This design was run with modified .lib files in place of the original ASAP7 PDK's. Gate delays, capacitances and power were changed (see the excerpt below), so these are not the results of the original ASAP7. The PDK's .lef, .gds and wire RC files are unchanged.

## src/rtl/round_sat_pipe_if.sv

```systemverilog
// Streaming handshake bundle for round_sat_pipe: one input sample channel and one output channel.
interface round_sat_pipe_if #(
    parameter int IN_W  = 16,
    parameter int OUT_W = 16,
    parameter int SH_W  = 4
);
    logic             in_valid;
    logic             in_ready;
    logic [IN_W-1:0]  in_data;
    logic [SH_W-1:0]  in_shift;
    logic [1:0]       in_mode;
    logic             out_valid;
    logic             out_ready;
    logic [OUT_W-1:0] out_data;
    logic             out_sat;

    modport slave (
        input  in_valid, in_data, in_shift, in_mode, out_ready,
        output in_ready, out_valid, out_data, out_sat
    );

    modport master (
        output in_valid, in_data, in_shift, in_mode, out_ready,
        input  in_ready, out_valid, out_data, out_sat
    );
endinterface

```

## src/rtl/round_sat_pipe.sv

```systemverilog
// Two-stage signed round-and-saturate unit: S1 shifts and decides the increment,
// S2 adds, clips to OUT_W and accounts overflow events. Valid/ready with bubble collapse.
module round_sat_pipe #(
    parameter int IN_W      = 16,
    parameter int OUT_W     = 16,
    parameter int MAX_SHIFT = 8,
    parameter int SH_W      = 4,
    parameter int CNT_W     = 16
) (
    input  logic             clk,
    input  logic             reset_n,
    round_sat_pipe_if.slave  s,
    input  logic             clr_ovf,
    output logic             ovf_sticky,
    output logic [CNT_W-1:0] ovf_count
);
    localparam logic signed [IN_W:0] C_MAX = {{(IN_W-OUT_W+2){1'b0}}, {(OUT_W-1){1'b1}}};
    localparam logic signed [IN_W:0] C_MIN = {{(IN_W-OUT_W+2){1'b1}}, {(OUT_W-1){1'b0}}};

    logic [2:1]              r_vld_pipe;
    logic signed [IN_W-1:0]  r_q;
    logic                    r_inc;
    logic [OUT_W-1:0]        r_data;
    logic                    r_sat;
    logic                    r_sticky;
    logic [CNT_W-1:0]        r_cnt;

    logic                    w_en1, w_en2;
    logic [SH_W-1:0]         w_s;
    logic [IN_W-1:0]         w_one, w_mask, w_r, w_half;
    logic signed [IN_W-1:0]  w_q;
    logic                    w_inc;
    logic signed [IN_W:0]    w_sum;
    logic                    w_hi, w_lo, w_sat;
    logic [OUT_W-1:0]        w_res;

    assign w_en2      = !r_vld_pipe[2] || s.out_ready;
    assign w_en1      = !r_vld_pipe[1] || w_en2;
    assign s.in_ready = w_en1;

    assign w_s    = (s.in_shift > SH_W'(MAX_SHIFT)) ? SH_W'(MAX_SHIFT) : s.in_shift;
    assign w_one  = IN_W'(1);
    assign w_mask = (w_one << w_s) - w_one;
    assign w_r    = s.in_data & w_mask;
    assign w_half = (w_one << w_s) >> 1;
    assign w_q    = $signed(s.in_data) >>> w_s;

    // With s=0 there is no fraction, so every mode must pass the sample unchanged.
    always_comb begin
        w_inc = 1'b0;
        if (w_s != '0) begin
            case (s.in_mode)
                2'd1:    w_inc = (w_r >= w_half);
                2'd2:    w_inc = (w_r > w_half) || ((w_r == w_half) && w_q[0]);
                2'd3:    w_inc = s.in_data[IN_W-1] && (w_r != '0);
                default: w_inc = 1'b0;
            endcase
        end
    end

    always_ff @(posedge clk or negedge reset_n) begin
        if (!reset_n) begin
            r_vld_pipe[1] <= 1'b0;
            r_q           <= '0;
            r_inc         <= 1'b0;
        end else if (w_en1) begin
            r_vld_pipe[1] <= s.in_valid;
            if (s.in_valid) begin
                r_q   <= w_q;
                r_inc <= w_inc;
            end
        end
    end

    // One extra bit of headroom keeps q+1 from wrapping at the top of the input range.
    assign w_sum = $signed({r_q[IN_W-1], r_q}) + $signed({{IN_W{1'b0}}, r_inc});
    assign w_hi  = (w_sum > C_MAX);
    assign w_lo  = (w_sum < C_MIN);
    assign w_sat = w_hi || w_lo;
    assign w_res = w_hi ? {1'b0, {(OUT_W-1){1'b1}}} :
                   w_lo ? {1'b1, {(OUT_W-1){1'b0}}} : w_sum[OUT_W-1:0];

    always_ff @(posedge clk or negedge reset_n) begin
        if (!reset_n) begin
            r_vld_pipe[2] <= 1'b0;
            r_data        <= '0;
            r_sat         <= 1'b0;
        end else if (w_en2) begin
            r_vld_pipe[2] <= r_vld_pipe[1];
            if (r_vld_pipe[1]) begin
                r_data <= w_res;
                r_sat  <= w_sat;
            end
        end
    end

    // Events are taken on S2 load so a stalled sample is never counted twice.
    always_ff @(posedge clk or negedge reset_n) begin
        if (!reset_n) begin
            r_sticky <= 1'b0;
            r_cnt    <= '0;
        end else if (clr_ovf) begin
            r_sticky <= 1'b0;
            r_cnt    <= '0;
        end else if (w_en2 && r_vld_pipe[1] && w_sat) begin
            r_sticky <= 1'b1;
            if (~&r_cnt) r_cnt <= r_cnt + 1'b1;
        end
    end

    assign s.out_valid = r_vld_pipe[2];
    assign s.out_data  = r_data;
    assign s.out_sat   = r_sat;
    assign ovf_sticky  = r_sticky;
    assign ovf_count   = r_cnt;
endmodule

```

## src/flat_wrapper.sv

```systemverilog
// flat-port wrapper written by rule: the top's interface ports become plain ports
module round_sat_pipe_flat 
#(
    parameter int IN_W      = 16,
    parameter int OUT_W     = 16,
    parameter int MAX_SHIFT = 8,
    parameter int SH_W      = 4,
    parameter int CNT_W     = 16
)
  (clk, reset_n, clr_ovf, ovf_sticky, ovf_count, s_in_valid, s_in_data, s_in_shift, s_in_mode, s_out_ready, s_in_ready, s_out_valid, s_out_data, s_out_sat);
  round_sat_pipe_if #(.IN_W(IN_W), .OUT_W(OUT_W), .SH_W(SH_W)) s_i ();
  input  logic clk;
  input  logic reset_n;
  input  logic clr_ovf;
  output logic ovf_sticky;
  output logic [CNT_W-1:0] ovf_count;
  input wire logic [$bits(s_i.in_valid)-1:0] s_in_valid;
  input wire logic [$bits(s_i.in_data)-1:0] s_in_data;
  input wire logic [$bits(s_i.in_shift)-1:0] s_in_shift;
  input wire logic [$bits(s_i.in_mode)-1:0] s_in_mode;
  input wire logic [$bits(s_i.out_ready)-1:0] s_out_ready;
  output wire logic [$bits(s_i.in_ready)-1:0] s_in_ready;
  output wire logic [$bits(s_i.out_valid)-1:0] s_out_valid;
  output wire logic [$bits(s_i.out_data)-1:0] s_out_data;
  output wire logic [$bits(s_i.out_sat)-1:0] s_out_sat;
  assign s_i.in_valid = s_in_valid;
  assign s_i.in_data = s_in_data;
  assign s_i.in_shift = s_in_shift;
  assign s_i.in_mode = s_in_mode;
  assign s_i.out_ready = s_out_ready;
  assign s_in_ready = s_i.in_ready;
  assign s_out_valid = s_i.out_valid;
  assign s_out_data = s_i.out_data;
  assign s_out_sat = s_i.out_sat;
  round_sat_pipe #(.IN_W(IN_W), .OUT_W(OUT_W), .MAX_SHIFT(MAX_SHIFT), .SH_W(SH_W), .CNT_W(CNT_W)) u_core (.clk(clk), .reset_n(reset_n), .s(s_i), .clr_ovf(clr_ovf), .ovf_sticky(ovf_sticky), .ovf_count(ovf_count));
endmodule
```

## config.mk

```make
export PLATFORM = asap7
export DESIGN_NAME = round_sat_pipe_flat
export DESIGN_NICKNAME = d
export VERILOG_FILES = /design/src/rtl/round_sat_pipe_if.sv /design/src/rtl/round_sat_pipe.sv /design/src/flat_wrapper.sv
export SDC_FILE = /design/constraint.sdc
export NUM_CORES = 1
export LEC_CHECK = 0
export ABC_AREA = 1
export ABC_CLOCK_PERIOD_IN_PS = 210
export BUFFER_PORTS_ARGS = -buffer_cell BUFx2_ASAP7_75t_R
export CAP_MARGIN = 40
export CELL_PAD_IN_SITES_DETAIL_PLACEMENT = 0
export CELL_PAD_IN_SITES_GLOBAL_PLACEMENT = 2
export CORE_MARGIN = 1
export CORE_UTILIZATION = 34
export CORNER = TC
export DETAILED_ROUTE_END_ITERATION = 7
export GPL_ROUTABILITY_DRIVEN = 0
export PLACE_DENSITY = 0.78
export SYNTH_ARGS = -nofsm -noshare
export SYNTH_HDL_FRONTEND = slang
export SYNTH_SLANG_ARGS = --single-unit
export TC_NLDM_LIB_FILES = /design/modified/asap7sc7p5t_AO_RVT_TT_nldm_211120.lib /design/modified/asap7sc7p5t_INVBUF_RVT_TT_nldm_220122.lib /design/modified/asap7sc7p5t_OA_RVT_TT_nldm_211120.lib /design/modified/asap7sc7p5t_SIMPLE_RVT_TT_nldm_211120.lib /design/modified/asap7sc7p5t_SEQ_RVT_TT_nldm_220123.lib
```

## constraint.sdc

```tcl
# times in ps, capacitances in fF
create_clock -name clk -period 210 [get_ports clk]
set_clock_uncertainty 20 [all_clocks]
set_input_delay 42 -clock clk [delete_from_list [all_inputs] [get_ports clk]]
set_output_delay 42 -clock clk [all_outputs]
set_load 2 [all_outputs]
```

## asap7_excerpts/config.mk

```make
# Excerpt of asap7/config.mk
# A value set with ?= is a default, which the design's own settings replace.
export DONT_USE_CELLS          = *x1p*_ASAP7* *xp*_ASAP7*
export DONT_USE_CELLS          += SDF* ICG*
export IO_PLACER_H             ?= M4
export IO_PLACER_V             ?= M5
export MIN_ROUTING_LAYER       ?= M2
export MIN_CLK_ROUTING_LAYER   ?= M4
export MAX_ROUTING_LAYER       ?= M7
```

## asap7_excerpts/tech.lef

```lef
# Excerpt of asap7/lef/asap7_tech_1x_201209.lef
LAYER M1
  TYPE ROUTING ;
  DIRECTION VERTICAL ;
  PITCH 0.036 ;
  WIDTH 0.018 ;
END M1
LAYER M2
  TYPE ROUTING ;
  DIRECTION HORIZONTAL ;
  WIDTH 0.018 ;
  PITCH 0.045 0.036 ;
END M2
LAYER M3
  TYPE ROUTING ;
  DIRECTION VERTICAL ;
  PITCH 0.036 ;
  WIDTH 0.018 ;
END M3
LAYER M4
  TYPE ROUTING ;
  DIRECTION HORIZONTAL ;
  PITCH 0.048 ;
  WIDTH 0.024 ;
END M4
LAYER M5
  TYPE ROUTING ;
  DIRECTION VERTICAL ;
  PITCH 0.048 ;
  WIDTH 0.024 ;
END M5
LAYER M6
  TYPE ROUTING ;
  DIRECTION HORIZONTAL ;
  PITCH 0.064 ;
  WIDTH 0.032 ;
END M6
LAYER M7
  TYPE ROUTING ;
  DIRECTION VERTICAL ;
  PITCH 0.064 ;
  WIDTH 0.032 ;
  TYPE ROUTING ;
  DIRECTION VERTICAL ;
END M7
# Excerpt of asap7/lef/asap7sc7p5t_28_R_1x_220121a.lef
SITE asap7sc7p5t
  CLASS CORE ;
  SIZE 0.054 BY 0.270 ;
END asap7sc7p5t
```

## asap7_excerpts/setRC.tcl

```tcl
# Excerpt of asap7/setRC.tcl
# kohm/um and fF/um, for estimates until the routed wires are extracted.
set_layer_rc -layer M2 -resistance 4.62311E-02 -capacitance 1.84542E-01
set_layer_rc -layer M3 -resistance 3.63251E-02 -capacitance 1.53955E-01
set_layer_rc -layer M4 -resistance 2.03083E-02 -capacitance 1.89434E-01
set_layer_rc -layer M5 -resistance 1.93005E-02 -capacitance 1.71593E-01
set_layer_rc -layer M6 -resistance 1.18619E-02 -capacitance 1.76146E-01
set_layer_rc -layer M7 -resistance 1.25311E-02 -capacitance 1.47030E-01
set_wire_rc -signal -resistance 3.23151E-02 -capacitance 1.73323E-01
set_wire_rc -clock -resistance 5.13971E-02 -capacitance 1.44549E-01
```

## asap7_excerpts/modified/cells.lib

```liberty
/* Modified .lib (not the original ASAP7 values) */
/* An excerpt, not the whole library; the values are the modified ones that the flow read. Cells:
   for some kinds of gate, the type with the most instances after synthesis (run 1). Some cells of
   the worst setup path after layout (run 1) are included. Delay tables are given for some arcs of
   that path, cut to the rows and columns near its slews and loads. The other tables are samples,
   cut to their first index points. Units and nominal conditions, the same in each file, are given
   once. Other cells, attributes and tables are omitted. */
/* /design/modified/asap7sc7p5t_AO_RVT_TT_nldm_211120.lib (modified) */
library (asap7sc7p5t_AO_RVT_TT_nldm_211120) {
  delay_model : table_lookup;
  capacitive_load_unit (1,ff);
  leakage_power_unit : "1pW";
  time_unit : "1ps";
  voltage_unit : "1V";
  nom_voltage : 0.7;
  lu_table_template (delay_template_7x7_x1) {
    variable_1 : input_net_transition;
    variable_2 : total_output_net_capacitance;
  }
  cell (AO21x1_ASAP7_75t_R) {
    area : 0.08748;
    leakage_power () {
      value : 60.6665;
    }
    pin (Y) {
      direction : output;
      function : "(A1 * A2) + (B)";
      max_capacitance : 46.08;
    }
    pin (A1) {
      direction : input;
      capacitance : 0.66167;
    }
    pin (A2) {
      direction : input;
      capacitance : 0.678324;
    }
    pin (B) {
      direction : input;
      capacitance : 0.679177;
    }
  }
  cell (AOI21x1_ASAP7_75t_R) {
    area : 0.11664;
    pin (Y) {
      direction : output;
      function : "(!A1 * !B) + (!A2 * !B)";
      max_capacitance : 23.04;
      timing () {
        related_pin : "A2";
        timing_sense : negative_unate;
        timing_type : combinational;
        cell_fall (delay_template_7x7_x1) {
          index_1 ("10, 20");
          index_2 ("1.44, 2.88, 5.76");
          values ( \
            "8.02022, 11.0065, 16.9208", \
            "9.62021, 12.7446, 18.6771" \
          );
        }
      }
    }
    pin (A1) {
      direction : input;
      capacitance : 1.3239;
    }
    pin (A2) {
      direction : input;
      capacitance : 1.14631;
    }
    pin (B) {
      direction : input;
      capacitance : 1.3499;
    }
  }
}
/* /design/modified/asap7sc7p5t_INVBUF_RVT_TT_nldm_220122.lib (modified) */
library (asap7sc7p5t_INVBUF_RVT_TT_nldm_211120) {
  lu_table_template (delay_template_7x7_x1) {
    variable_1 : input_net_transition;
    variable_2 : total_output_net_capacitance;
  }
  cell (BUFx2_ASAP7_75t_R) {
    area : 0.0729;
    leakage_power () {
      value : 121.419;
    }
    pin (Y) {
      direction : output;
      function : "A";
      max_capacitance : 92.16;
      timing () {
        related_pin : "A";
        timing_sense : positive_unate;
        timing_type : combinational;
        cell_rise (delay_template_7x7_x1) {
          index_1 ("5, 10, 20");
          index_2 ("1.44, 2.88");
          values ( \
            "12.8543, 15.371", \
            "14.2036, 16.6675", \
            "16.6558, 19.1363" \
          );
        }
      }
    }
    pin (A) {
      direction : input;
      capacitance : 0.614421;
    }
  }
  cell (INVx1_ASAP7_75t_R) {
    area : 0.04374;
    leakage_power () {
      value : 23.533;
    }
    pin (Y) {
      direction : output;
      function : "!A";
      max_capacitance : 46.08;
      timing () {
        related_pin : "A";
        timing_sense : negative_unate;
        timing_type : combinational;
        cell_rise (delay_template_7x7_x1) {
          index_1 ("5, 10");
          index_2 ("0.72, 1.44, 2.88");
          values ( \
            "5.18036, 7.38094, 11.6816", \
            "6.52452, 8.71193, 12.9847" \
          );
        }
      }
    }
    pin (A) {
      direction : input;
      capacitance : 0.675722;
    }
  }
}
/* /design/modified/asap7sc7p5t_OA_RVT_TT_nldm_211120.lib (modified) */
library (asap7sc7p5t_OA_RVT_TT_nldm_211120) {
  lu_table_template (delay_template_7x7_x1) {
    variable_1 : input_net_transition;
    variable_2 : total_output_net_capacitance;
  }
  cell (OAI21x1_ASAP7_75t_R) {
    area : 0.11664;
    leakage_power () {
      value : 123.275;
    }
    pin (Y) {
      direction : output;
      function : "(!A1 * !A2) + (!B)";
      max_capacitance : 46.08;
      timing () {
        related_pin : "A1";
        timing_sense : negative_unate;
        timing_type : combinational;
        cell_rise (delay_template_7x7_x1) {
          index_1 ("5, 10, 20");
          index_2 ("0.72, 1.44, 2.88");
          values ( \
            "7.85202, 10.0179, 14.3163", \
            "9.00494, 11.1925, 15.5181", \
            "11.3964, 13.6975, 18.0381" \
          );
        }
      }
    }
    pin (A1) {
      direction : input;
      capacitance : 0.923292;
    }
    pin (A2) {
      direction : input;
      capacitance : 0.790573;
    }
    pin (B) {
      direction : input;
      capacitance : 1.03807;
    }
  }
}
/* /design/modified/asap7sc7p5t_SIMPLE_RVT_TT_nldm_211120.lib (modified) */
library (asap7sc7p5t_SIMPLE_RVT_TT_nldm_211120) {
  lu_table_template (delay_template_7x7_x1) {
    variable_1 : input_net_transition;
    variable_2 : total_output_net_capacitance;
  }
  power_lut_template (power_template_7x7_x1) {
    variable_1 : input_transition_time;
    variable_2 : total_output_net_capacitance;
  }
  cell (AND3x1_ASAP7_75t_R) {
    area : 0.08748;
    leakage_power () {
      value : 79.6004;
    }
    pin (Y) {
      direction : output;
      function : "(A * B * C)";
      max_capacitance : 46.08;
      internal_power () {
        related_pin : "C";
        rise_power (power_template_7x7_x1) {
          index_1 ("5, 10, 20");
          index_2 ("0.72, 1.44, 2.88");
          values ( \
            "0.107688, 0.112385, 0.117434", \
            "0.104147, 0.108629, 0.113708", \
            "0.0989259, 0.102993, 0.105516" \
          );
        }
      }
    }
    pin (A) {
      direction : input;
      capacitance : 0.536677;
    }
    pin (B) {
      direction : input;
      capacitance : 0.503244;
    }
    pin (C) {
      direction : input;
      capacitance : 0.502584;
    }
  }
  cell (AND4x1_ASAP7_75t_R) {
    area : 0.10206;
    pin (Y) {
      direction : output;
      function : "(A * B * C * D)";
      max_capacitance : 46.08;
      timing () {
        related_pin : "A";
        timing_sense : positive_unate;
        timing_type : combinational;
        cell_rise (delay_template_7x7_x1) {
          index_1 ("10, 20");
          index_2 ("1.44, 2.88");
          values ( \
            "17.764, 21.656", \
            "19.2095, 23.1171" \
          );
        }
      }
    }
    pin (A) {
      direction : input;
      capacitance : 0.541104;
    }
    pin (B) {
      direction : input;
      capacitance : 0.502794;
    }
    pin (C) {
      direction : input;
      capacitance : 0.499867;
    }
    pin (D) {
      direction : input;
      capacitance : 0.516679;
    }
  }
  cell (AND4x2_ASAP7_75t_R) {
    area : 0.11664;
    pin (Y) {
      direction : output;
      function : "(A * B * C * D)";
      max_capacitance : 92.16;
      timing () {
        related_pin : "A";
        timing_sense : positive_unate;
        timing_type : combinational;
        cell_rise (delay_template_7x7_x1) {
          index_1 ("5, 10, 20, 40");
          index_2 ("1.44, 2.88, 5.76");
          values ( \
            "18.3574, 20.9884, 25.3003", \
            "18.92, 21.5851, 25.8816", \
            "20.3512, 23.0093, 27.3012", \
            "23.6465, 26.2807, 30.5614" \
          );
        }
      }
    }
    pin (A) {
      direction : input;
      capacitance : 0.540633;
    }
    pin (B) {
      direction : input;
      capacitance : 0.501551;
    }
    pin (C) {
      direction : input;
      capacitance : 0.499302;
    }
    pin (D) {
      direction : input;
      capacitance : 0.514893;
    }
  }
  cell (NAND2x1_ASAP7_75t_R) {
    area : 0.08748;
    leakage_power () {
      value : 80.2872;
    }
    pin (Y) {
      direction : output;
      function : "(!A) + (!B)";
      max_capacitance : 46.08;
      timing () {
        related_pin : "A";
        timing_sense : negative_unate;
        timing_type : combinational;
        cell_rise (delay_template_7x7_x1) {
          index_1 ("5, 10");
          index_2 ("0.72, 1.44");
          values ( \
            "7.67905, 9.87256", \
            "8.94845, 11.214" \
          );
        }
      }
    }
    pin (A) {
      direction : input;
      capacitance : 0.851557;
    }
    pin (B) {
      direction : input;
      capacitance : 0.851685;
    }
  }
  cell (NOR2x1_ASAP7_75t_R) {
    area : 0.08748;
    leakage_power () {
      value : 74.6771;
    }
    pin (Y) {
      direction : output;
      function : "(!A * !B)";
      max_capacitance : 46.08;
      timing () {
        related_pin : "A";
        timing_sense : negative_unate;
        timing_type : combinational;
        cell_fall (delay_template_7x7_x1) {
          index_1 ("20, 40");
          index_2 ("1.44, 2.88, 5.76");
          values ( \
            "10.1846, 13.2043, 19.0114", \
            "13.6337, 17.4003, 23.4265" \
          );
        }
      }
      internal_power () {
        related_pin : "B";
        rise_power (power_template_7x7_x1) {
          index_1 ("5, 10, 20");
          index_2 ("0.72, 1.44");
          values ( \
            "0.374053, 0.381384", \
            "0.362194, 0.373474", \
            "0.354051, 0.360062" \
          );
        }
      }
    }
    pin (A) {
      direction : input;
      capacitance : 0.961306;
    }
    pin (B) {
      direction : input;
      capacitance : 0.976493;
    }
  }
  cell (NOR2x2_ASAP7_75t_R) {
    area : 0.1458;
    pin (Y) {
      direction : output;
      function : "(!A * !B)";
      max_capacitance : 92.16;
      timing () {
        related_pin : "A";
        timing_sense : negative_unate;
        timing_type : combinational;
        cell_rise (delay_template_7x7_x1) {
          index_1 ("20, 40, 80");
          index_2 ("2.88, 5.76, 11.52, 23.04");
          values ( \
            "10.2665, 13.8369, 20.8606, 34.824", \
            "12.6376, 16.8613, 24.1624, 38.1361", \
            "15.9531, 21.2375, 29.9453, 44.832" \
          );
        }
      }
      timing () {
        related_pin : "B";
        timing_sense : negative_unate;
        timing_type : combinational;
        cell_rise (delay_template_7x7_x1) {
          index_1 ("5, 10, 20, 40, 80");
          index_2 ("1.44, 2.88");
          values ( \
            "5.17445, 6.97543", \
            "6.1324, 7.98151", \
            "7.70548, 9.9262", \
            "9.81007, 12.7073", \
            "12.4691, 16.4495" \
          );
        }
      }
    }
    pin (A) {
      direction : input;
      capacitance : 1.85356;
    }
    pin (B) {
      direction : input;
      capacitance : 1.9688;
    }
  }
  cell (OR3x1_ASAP7_75t_R) {
    area : 0.08748;
    leakage_power () {
      value : 71.1263;
    }
    pin (Y) {
      direction : output;
      function : "(A) + (B) + (C)";
      max_capacitance : 46.08;
      timing () {
        related_pin : "A";
        timing_sense : positive_unate;
        timing_type : combinational;
        cell_rise (delay_template_7x7_x1) {
          index_1 ("5, 10, 20");
          index_2 ("0.72, 1.44, 2.88");
          values ( \
            "9.0472, 11.1282, 15.0829", \
            "10.1867, 12.2637, 16.2247", \
            "12.1417, 14.2238, 18.189" \
          );
        }
      }
    }
    pin (A) {
      direction : input;
      capacitance : 0.514613;
    }
    pin (B) {
      direction : input;
      capacitance : 0.481164;
    }
    pin (C) {
      direction : input;
      capacitance : 0.481413;
    }
  }
  cell (TIEHIx1_ASAP7_75t_R) {
    area : 0.04374;
    leakage_power () {
      value : 0.377038;
    }
    pin (H) {
      direction : output;
      function : "1";
    }
  }
  cell (XOR2x2_ASAP7_75t_R) {
    area : 0.16038;
    leakage_power () {
      value : 210.58;
    }
    pin (Y) {
      direction : output;
      function : "(A * !B) + (!A * B)";
      max_capacitance : 92.16;
      timing () {
        related_pin : "A";
        timing_sense : positive_unate;
        timing_type : combinational;
        when : "!B";
        cell_rise (delay_template_7x7_x1) {
          index_1 ("5, 10");
          index_2 ("1.44, 2.88, 5.76");
          values ( \
            "15.2302, 17.8132, 22.24", \
            "16.0278, 18.609, 23.0357" \
          );
        }
      }
    }
    pin (A) {
      direction : input;
      capacitance : 0.79192;
    }
    pin (B) {
      direction : input;
      capacitance : 0.835947;
    }
  }
}
/* /design/modified/asap7sc7p5t_SEQ_RVT_TT_nldm_220123.lib (modified) */
library (asap7sc7p5t_SEQ_RVT_TT_nldm_220123) {
  lu_table_template (delay_template_7x7) {
    variable_1 : input_net_transition;
    variable_2 : total_output_net_capacitance;
  }
  power_lut_template (passive_power_template_7x1) {
    variable_1 : input_transition_time;
  }
  cell (DFFASRHQNx1_ASAP7_75t_R) {
    area : 0.37908;
    leakage_power () {
      value : 164.476;
    }
    pin (QN) {
      direction : output;
      function : "IQN";
      max_capacitance : 46.08;
      timing () {
        related_pin : "CLK";
        timing_sense : non_unate;
        timing_type : rising_edge;
        cell_fall (delay_template_7x7) {
          index_1 ("10, 20, 40, 80");
          index_2 ("1.44, 2.88");
          values ( \
            "41.9005, 48.2618", \
            "44.2518, 50.6143", \
            "48.2173, 54.5817", \
            "53.9701, 60.3363" \
          );
        }
      }
    }
    pin (CLK) {
      direction : input;
      capacitance : 0.398093;
      internal_power () {
        when : "(!D * !RESETN * !SETN * !QN)";
        rise_power (passive_power_template_7x1) {
          index_1 ("5, 10, 20");
          values ( \
            "0.320417, 0.31693, 0.311074" \
          );
        }
      }
    }
    pin (D) {
      direction : input;
      capacitance : 0.483044;
    }
    pin (RESETN) {
      direction : input;
      capacitance : 0.636219;
    }
    pin (SETN) {
      direction : input;
      capacitance : 0.928327;
    }
    ff (IQN,IQNN) {
      clear : "!SETN";
      clocked_on : "CLK";
      next_state : "!D";
      preset : "!RESETN";
    }
  }
}
```

(results with the modified .lib)
### Cells and area after synthesis (run 1), for the excerpt's cell types

Cells by type
* INVx1: number 70, total area 3.062 um^2
* NOR2x1: number 60, total area 5.249 um^2
* DFFASRHQNx1: number 53, total area 20.091 um^2
* AND3x1: number 46, total area 4.024 um^2
* AO21x1: number 40, total area 3.499 um^2
* NAND2x1: number 33, total area 2.887 um^2
* OR3x1: number 16, total area 1.400 um^2
* NOR2x2: number 15, total area 2.187 um^2
* BUFx2: number 15, total area 1.094 um^2
* AOI21x1: number 14, total area 1.633 um^2
* OAI21x1: number 10, total area 1.166 um^2
* XOR2x2: number 8, total area 1.283 um^2
* AND4x1: number 8, total area 0.816 um^2
* AND4x2: number 3, total area 0.350 um^2
* TIEHIx1: number 1, total area 0.044 um^2
* other types (20): number 94, total area 11.533 um^2
* total: number 486, total area 60.317 um^2

### Slew, load and delay along the final worst setup path (run 1)

With extracted wires. A load is pins plus wire; the timer also models wire resistance, so a delay can differ from the table's value at that load.

* path type: reg-to-reg
* launch clock arrival: 43.1 ps

Arcs
* DFFASRHQNx1: pins CLK to QN, edges rise to fall, wire delay to the input 0.0 ps, input slew 20.3 ps, fanout 2, load 2.84 fF, arc delay 50.4 ps
* NOR2x2: pins B to Y, edges fall to rise, wire delay to the input 0.2 ps, input slew 26.8 ps, fanout 2, load 1.73 fF, arc delay 8.9 ps
* AND2x4: pins B to Y, edges rise to rise, wire delay to the input 0.1 ps, input slew 10.4 ps, fanout 2, load 1.41 fF, arc delay 10.3 ps
* AND4x2: pins A to Y, edges rise to rise, wire delay to the input 0.1 ps, input slew 4.7 ps, fanout 2, load 1.75 fF, arc delay 18.8 ps
* AND4x1: pins A to Y, edges rise to rise, wire delay to the input 0.2 ps, input slew 10.3 ps, fanout 2, load 1.53 fF, arc delay 18.0 ps
* AND4x2: pins A to Y, edges rise to rise, wire delay to the input 0.2 ps, input slew 12.2 ps, fanout 2, load 2.80 fF, arc delay 21.6 ps
* AOI21x1: pins A2 to Y, edges rise to fall, wire delay to the input 0.3 ps, input slew 13.1 ps, fanout 3, load 5.08 fF, arc delay 15.8 ps
* NOR2x2: pins A to Y, edges fall to rise, wire delay to the input 0.3 ps, input slew 27.9 ps, fanout 8, load 10.33 fF, arc delay 19.8 ps
* NOR2x1: pins A to Y, edges rise to fall, wire delay to the input 1.6 ps, input slew 33.5 ps, fanout 1, load 2.02 fF, arc delay 13.9 ps
* NOR2x2: pins B to Y, edges fall to rise, wire delay to the input 0.1 ps, input slew 14.9 ps, fanout 1, load 0.63 fF, arc delay 5.8 ps

* data arrival time: 229.5 ps
* required time: 221.8 ps
* setup slack: -7.7 ps

(results with the modified .lib)
==> impl_metrics.toml, run 1 <==
[synth]
ys_seq_elements = 53
synth_cells = 486
synth_common_cells = "INVx1, NOR2x1, DFFASRHQNx1, AND3x1, AO21x1"
syn-cell-area_um2 = 60.32
synthTopCellsByArea = "DFFASRHQNx1, NOR2x1, AND3x1"
synth_top_area_cell = "DFFASRHQNx1"
ys_async_sr_fraction_pct = 100.0
synthMostInstantiatedCell = "INVx1"
ys_seq_area_share_pct = 33.31
syn_area_per_cell_um2 = 0.1241
synth_warnings = 1
synthFlopType = "DFFASRHQNx1"
synth_top_area_share_pct = 33.31
ys_types = 35

[worst_hold_path]
hp-class = "input pin to register"

[critical_path]
end_kind = "register"
worstPathRequired_ps = 222
critPathKind = "register to register"
path_max_fanout = 8
critPathLaunchType = "register"
cp.arrival_ps = 229

[pwr]
net-switching-power_mw = 0.3434
cellLeakagePower_nw = 41.74
clock_power_share_pct = 15.7
seqPwrFrac_pct = 41.2
p_comb_share_pct = 43.1
switching_share_pct = 33.51
irDropWorstVdd_mv = 3.664
power_density_nw_per_um2 = 13150
internal-power_mw = 0.6812

[placement]
dp.final_hpwl_um = 1072
dp.cells = 747
io_buffers = 62

[layout]
area_growth_pct = 29.23
fin_util_pct = 44.35
fill_cells = 1014
antenna_cells = 0
drive_gt1_share_pct = 35.41
fin_cells = 773
fin_nets = 701

[die]
dieArea_um2 = 234.7
rows = 49
initial_core_util_pct = 34.32
die_y_um = 15.32
dieWidth_um = 15.32
core_um2 = 175.7
io_pins = 63

[sta]
fin_ws_ps = -7.678
hold_ws_ps = 2.442
max_freq_mhz = 4594
min_period_over_period_pct = 103.7
relSlewSlack_pct = 86.53
tns_ps = -114.4
hold_violations = 0
rsz0062_at_grt = "true"
setup_violations = 31
tightest_slew_ps = 43.09
slew_viol_final = 0
period_needed_ps = 217.7

[grt]
track_usage_pct = 7.110
grt_start_max_net_pins = 36
grt_first_pass_wirelength_um = 2160
overflow = 0
grt_pass1_vias = 4520

[clock_tree]
htree_levels = 2
cts_buffer_depth = 2
cts_tree = "done"
clk_latency_ps = 44
cts-root-buf = "BUFx4"
cts_buffers = 5
cts.sinks = 53
clk_pin_slew_ps = 20

[drt]
viasPerCell = 6.052
postRouteAntennaNets = 0
vias = 4678
drtIter0Drc = 66
wl_per_cell_um = 1.723
drtPass1Iterations = 3
drc = 0
drt-total-wl_um = 1332

[outcome]
status = "complete, but fails checks"
violations = "setup timing"

[run]
drv_cap = 0
## timing repair
item | CTS | global route
pin swaps | 13 | 14
setup endpoints to repair | 16 | 31
resized for setup | 6 | 8
hold buffers | 8 | 0
endpoints found under the hold margin | 22 | 0
setup buffers | 5 | 3
gates cloned | 2 | 1
## placed cells by master (no fill, tap or decap), types with 2 or more instances in the layout
master	count
NAND2x1	32
AOI22x1	22
AND4x1	6
OR3x1	16
AOI211x1	4
OA21x2	10
BUFx6f	12
AOI21x1	14
DFFASRHQNx1	53
INVx2	11
XNOR2x2	3
OA22x2	3
AND3x1	45
BUFx4	5
AND4x2	5
NAND3x1	3
AO22x1	3
AOI221x1	2
INVx1	68
OA211x2	2
OAI21x1	10
AO21x1	40
BUFx2	71
NOR3x1	4
XOR2x2	8
NOR2x2	20
NAND2x2	2
BUFx3	64
TIEHIx1	53
AND2x2	18
OAI22x1	2
NOR2x1	56
## per-stage QoR
stage                     setup WS, ps  total power, mW  instance area [µm²]
after floorplan                 -23.49           0.7329                62.97
after global placement          -10.71           0.8611                75.01
after detailed placement        -13.34           0.8646                75.01
after CTS                       -9.039            1.029                77.35
after global routing            -14.98            1.063                77.94
final                           -7.678            1.025                77.94
## per-layer routing
layer / routed length (µm) / share of wire, % / GRT usage (%)
M5: 39 / 2.9 / 1.833
M2: 537 / 40 / 16.11
M3: 677 / 51 / 15.02
M6: 0 / 0 / 0
M4: 77 / 5.8 / 1.472
M7: 0 / 0 / 0
## state kept, by name (all words and copies together), names as in the netlist
register            count
u_core.r_inc            1
u_core.s.out_sat        1
u_core.r_q             16
u_core.s.out_data      16
u_core.s.out_valid      1
u_core.ovf_sticky       1
u_core.ovf_count       16
u_core.r_vld_pipe       1
## logic make-up (layout without fill, tap and decap cells)
| kind of cell | Yosys count | count (layout) | synth area share [%] |
|---|---|---|---|
| other cells | 1 | 53 | 0.07252 |
| simple gates | 210 | 212 | 33.19 |
| flops | 53 | 53 | 33.31 |
| compound gates | 113 | 113 | 21.78 |
| xor+xnor | 11 | 11 | 2.925 |
| buf+inv | 98 | 233 | 8.726 |
## worst paths after layout
kind / depth (start not counted) / from / endpoint / slack, ps
max in group asynchronous: 4 / reset_n / u_core.r_q[5] / 119
min in group asynchronous: 3 / reset_n / u_core.r_q[12] / 3
worst min register to register: 1 / u_core.s.out_data[6] / u_core.s.out_data[6] / 20
worst min-delay path: 3 / s_in_data[12] / u_core.r_q[4] / 2
worst max register to register: 9 / u_core.r_inc / u_core.ovf_count[10] / -8
worst max-delay path: 9 / u_core.r_inc / u_core.ovf_count[10] / -8
## critical path, cell delays in order (launching register included)
cell and delay (ps):
DFFASRHQNx1 50, NOR2x2 9, AND2x4 10, AND4x2 19, AND4x1 18, AND4x2 22, AOI21x1 16, NOR2x2 20
NOR2x1 14, NOR2x2 6
## power groups by stage
stage	registers, mW	clock network, mW	logic (mW)
detailed placement	0.432	0	0.433
finish	0.422	0.161	0.441
global route	0.426	0.171	0.466
floorplan	0.432	0	0.301
global placement	0.431	0	0.430
CTS	0.423	0.165	0.441
## area by class of cell
| type | instances | area, µm² | share of cell area [%] |
|---|---|---|---|
| timing repair buffer | 146 | 12.45 | 15.97 |
| sequential | 53 | 20.09 | 25.78 |
| inverter | 79 | 3.616 | 4.639 |
| clock buffer | 8 | 0.9040 | 1.160 |
| tie | 53 | 2.318 | 2.974 |
| multi-input combinational | 336 | 35.71 | 45.81 |
| tap | 98 | 2.858 | 3.666 |
Power figures use the tool's default switching activity.
==> inputs of run 2 (changes only) <==
- ABC_CLOCK_PERIOD_IN_PS: 210 -> 240
- CORE_UTILIZATION: 34 -> 38
- PLACE_DENSITY: 0.78 -> 0.82
- clock period: 210 -> 240 ps (I/O delays scaled with it)
(results with the modified .lib)
==> impl_metrics.toml, run 2 (synthesis results as in run 1) <==
[placement]
io_buffers = 62
dp.final_hpwl_um = 1008
place_ws_ps = 10.61
placed_cell_area_um2 = 71.00
dp.cells = 702

[drt]
drtPass1Iterations = 3
m4_length_um = 85
viasPerCell = 6.393
m3WireLength_um = 635
postRouteAntennaNets = 0
drc = 0
drtIter0Drc = 84
drt-total-wl_um = 1277
wl_per_cell_um = 1.786
vias = 4571
drt-m2-wl_um = 521

[sta]
period_needed_ps = 230.9
tns_ps = 0
rsz0062_at_grt = "false"
min_period_over_period_pct = 96.20
hold_violations = 0
fin_ws_ps = 9.121
hold_ws_ps = 1.543
slew_viol_final = 0
relSlewSlack_pct = 74.36
tightest_slew_ps = 82.04
setup_violations = 0
max_freq_mhz = 4331

[critical_path]
path_max_fanout = 12
critPathBufInv = 1
cp_top_family = "simple AND/OR/NAND/NOR gates"
critPathKind = "register to register"
slowest_stage = "DFFASRHQNx1"
end_kind = "register"
cp.arrival_ps = 243
critPathLaunchType = "register"
worstPathRequired_ps = 252
crit_path_cell_trace = "NOR2x2 > AND4x1 > AND4x2 > AND4x1 > AND3x2 > NAND2x1 > BUFx6f > AND3x1 > NOR2x2"
critPathMaxStageDelay_ps = 53

[die]
dieWidth_um = 14.60
core_um2 = 155.6
die_y_um = 14.60
io_pins = 63
rows = 46
initial_core_util_pct = 38.76
dieArea_um2 = 213.1

[layout]
fin_cells = 715
fill_cells = 887
final_common_cell = "INVx1"
fin_nets = 649
area_growth_pct = 19.68
layout_common_cells = "INVx1, BUFx2, NOR2x1"
final_area_um2 = 72.19
antenna_cells = 0
drive_gt1_share_pct = 28.41

[pwr]
cellLeakagePower_nw = 34.51
power_density_nw_per_um2 = 11690
irDropWorstVdd_mv = 2.918

[outcome]
status = "finished clean"

[clock_tree]
cts_buffer_depth = 2
cts.sinks = 53
cts_buffers = 5
cts-root-buf = "BUFx4"
clk_latency_ps = 44
clk_pin_slew_ps = 21
cts.repair.resized = 0
cts_tree = "done"
htree_levels = 2

[grt]
overflow = 0
track_usage_pct = 7.509
grt_first_pass_wirelength_um = 2091
grt_pass1_vias = 4353
grt_start_max_net_pins = 34

[run]
drv_cap = 0

[worst_hold_path]
hp-class = "input pin to register"
==> run 2: cell types whose count changed in the layout (fill, tap and decap cells not counted), moves of 4 or more <==
cell | before | now
NOR2x1 | 56 | 60
BUFx2 | 71 | 67
BUFx6f | 12 | 7
BUFx3 | 64 | 24
NOR2x2 | 20 | 15
==> run 2: final cells by class <==
cell class	instances	area [µm²]	share of cell area (%)
multi-input cells	334	34.92	48.37
inverters	79	3.587	4.969
repair buffers	96	7.859	10.89
clock inverters	1	0.07290	0.1010
well taps	92	2.683	3.716
clock buffers	7	0.6561	0.9089
tie cells	53	2.318	3.211
flip-flops and latches	53	20.09	27.83
==> run 2: per-layer routing <==
metal | GRT usage, % | up-vias | share of wire, %
M4 | 1.496 | 36 | 6.7
M7 | 0 | - | 0
M1 | - | 1829 | -
M6 | 0 | 0 | 0
M5 | 1.812 | 0 | 2.7
M2 | 17.49 | 2511 | 41
M3 | 15.53 | 195 | 50
==> run 2: tightest hold or removal path, delay by kind of cell <==
family          cells  cell delay [ps]
buf+inv             2               23
compound gates      1                6
==> run 2: final timing paths <==
| kind | start | depth (start not counted) | slack [ps] | end |
|---|---|---|---|---|
| max | u_core.ovf_count[1] | 9 | 9 | u_core.ovf_count[10] |
| min | s_out_ready | 3 | 2 | u_core.s.out_valid |
| max reg2reg | u_core.ovf_count[1] | 9 | 9 | u_core.ovf_count[10] |
| min reg2reg | u_core.s.out_data[12] | 1 | 20 | u_core.s.out_data[12] |
| max in group asynchronous | reset_n | 3 | 139 | u_core.r_q[9] |
| min in group asynchronous | reset_n | 2 | 10 | u_core.r_q[0] |
==> run 2: stage by stage <==
stage               util, %  power, mW
floorplan                 -     0.6404
global placement      45.63     0.7275
detailed placement    45.63     0.7302
CTS                   46.24     0.8504
global route          46.39     0.8782
finish                46.39     0.8441
==> run 2: what timing repair did <==
| action | 4_1_cts | 5_1_grt |
|---|---|---|
| setup buffers | 0 | 2 |
| hold buffers | 3 | 0 |
| endpoints found under the hold margin | 22 | 0 |
| endpoints found under the setup margin | 0 | 7 |
==> run 2: report_power, final <==
part	switching [mW]	leakage, nW	internal (mW)	total [mW]
combinational	0.181	28.3	0.170	0.351
clock	0.0750	0.688	0.0471	0.122
sequential	0.0368	5.47	0.334	0.371
total	0.293	34.5	0.551	0.844
==> inputs of run 3 (changes only) <==
- HOLD_SLACK_MARGIN: not set -> 8.0
(results with the modified .lib)
==> impl_metrics.toml, run 3 (synthesis results as in run 1) <==
[die]
initial_core_util_pct = 38.76
rows = 46
io_pins = 63
core_um2 = 155.6
die_y_um = 14.60
dieArea_um2 = 213.1
dieWidth_um = 14.60

[critical_path]
slowest_stage = "DFFASRHQNx1"
crit_path_cell_trace = "NOR2x2 > AND4x1 > AND4x2 > AND4x1 > AND3x2 > NAND2x1 > BUFx6f > AND3x1 > NOR2x2"
cp.arrival_ps = 243
cp_top_family = "simple AND/OR/NAND/NOR gates"
critPathKind = "register to register"
critPathBufInv = 1
critPathLaunchType = "register"
worstPathRequired_ps = 253
path_max_fanout = 12
critPathMaxStageDelay_ps = 52
end_kind = "register"

[layout]
drive_gt1_share_pct = 28.87
area_growth_pct = 20.16
final_area_um2 = 72.48
final_common_cell = "BUFx2"
multi_input_area_um2 = 34.92
fin_util_pct = 46.58
fill_cells = 887
fin_nets = 653
layout_common_cells = "BUFx2, INVx1, NOR2x1"
regArea_um2 = 20.09
antenna_cells = 0

[sta]
tns_ps = 0
min_period_over_period_pct = 96.10
relSlewSlack_pct = 74.03
slew_viol_final = 0
max_freq_mhz = 4336
tightest_slew_ps = 83.10
period_needed_ps = 230.6
setup_violations = 0
hold_violations = 0
rsz0062_at_grt = "false"

[pwr]
cellLeakagePower_nw = 34.75
internal-power_mw = 0.5522
switching_share_pct = 34.67
power_density_nw_per_um2 = 11660
irDropWorstVdd_mv = 2.918
p_comb_share_pct = 41.7
seqPwrFrac_pct = 43.9
net-switching-power_mw = 0.2930
clock_power_share_pct = 14.4

[drt]
postRouteAntennaNets = 0
drc = 0
drt-total-wl_um = 1275
vias = 4568
wl_per_cell_um = 1.773
drtPass1Iterations = 3
viasPerCell = 6.353
drtIter0Drc = 69

[grt]
grt_start_max_net_pins = 34
track_usage_pct = 7.512
grt_first_pass_wirelength_um = 2093
grt_pass1_vias = 4374
overflow = 0

[clock_tree]
cts.sinks = 53
cts-root-buf = "BUFx4"
clk_pin_slew_ps = 21
htree_levels = 2
cts_buffers = 5
cts_tree = "done"
cts_buffer_depth = 2
clk_latency_ps = 44
cts.repair.resized = 0

[placement]
dp.final_hpwl_um = 1008
placed_cell_area_um2 = 71.00
io_buffers = 62

[outcome]
status = "finished clean"

[worst_hold_path]
hp-class = "input pin to asynchronous set/reset pin"

[run]
drv_cap = 0
-- run 3: metal layers --
layer | global-route usage [%] | up-vias | wire, µm
M6 | 0 | 0 | 0
M7 | 0 | - | 0
M5 | 1.851 | 0 | 36
M1 | - | 1837 | -
M2 | 17.44 | 2531 | 532
M3 | 15.53 | 164 | 628
M4 | 1.533 | 36 | 78
-- run 3: final cells by class --
cell class              instances  share of cell area [%]
multi-input cells             334                   48.18
well taps                      92                   3.701
inverters                      79                   4.949
repair buffers                100                   11.25
tie cells                      53                   3.199
clock inverters                 1                  0.1006
flip-flops and latches         53                   27.72
clock buffers                   7                  0.9053
-- run 3: final timing paths --
check	startpoint	end	slack, ps	cells after the start
max in group asynchronous	reset_n	u_core.r_q[9]	139	3
hold / removal	reset_n	u_core.r_q[0]	9	2
setup reg to reg	u_core.ovf_count[1]	u_core.ovf_count[10]	9	9
hold reg to reg	u_core.s.out_data[12]	u_core.s.out_data[12]	20	1
min in group clk	clr_ovf	u_core.ovf_count[15]	12	3
setup / recovery	u_core.ovf_count[1]	u_core.ovf_count[10]	9	9
-- run 3: worst reg2reg max path: cells and delay by family, from the launching register on --
| kind | cells | stage delay, ps |
|---|---|---|
| AND/OR/NAND/NOR | 8 | 130 |
| flip-flops | 1 | 52 |
| buffers and inverters | 1 | 17 |
-- run 3: power groups by stage --
stage               clock (mW)  combinational, mW  sequential [mW]
floorplan                    0              0.262            0.378
global placement             0              0.349            0.378
detailed placement           0              0.351            0.379
CTS                      0.126              0.354            0.372
global route             0.134              0.371            0.374
finish                   0.122              0.352            0.371
-- run 3: what timing repair did --
action / 4_1_cts / 5_1_grt
hold buffers: 7 / 0
endpoints found under the hold margin: 27 / 0
endpoints found under the setup margin: 0 / 7
setup buffers: 0 / 2
-- run 3: per-stage QoR --
stage	power [mW]	instances	hold WS, ps	worst slack, ps
detailed placement	0.7302	702	19.90	10.61
CTS	0.8515	717	8.140	8.114
global placement	0.7275	702	19.87	12.79
global route	0.8793	719	8.980	3.602
floorplan	0.6404	538	13.19	6.178
finish	0.8453	719	9.284	9.368
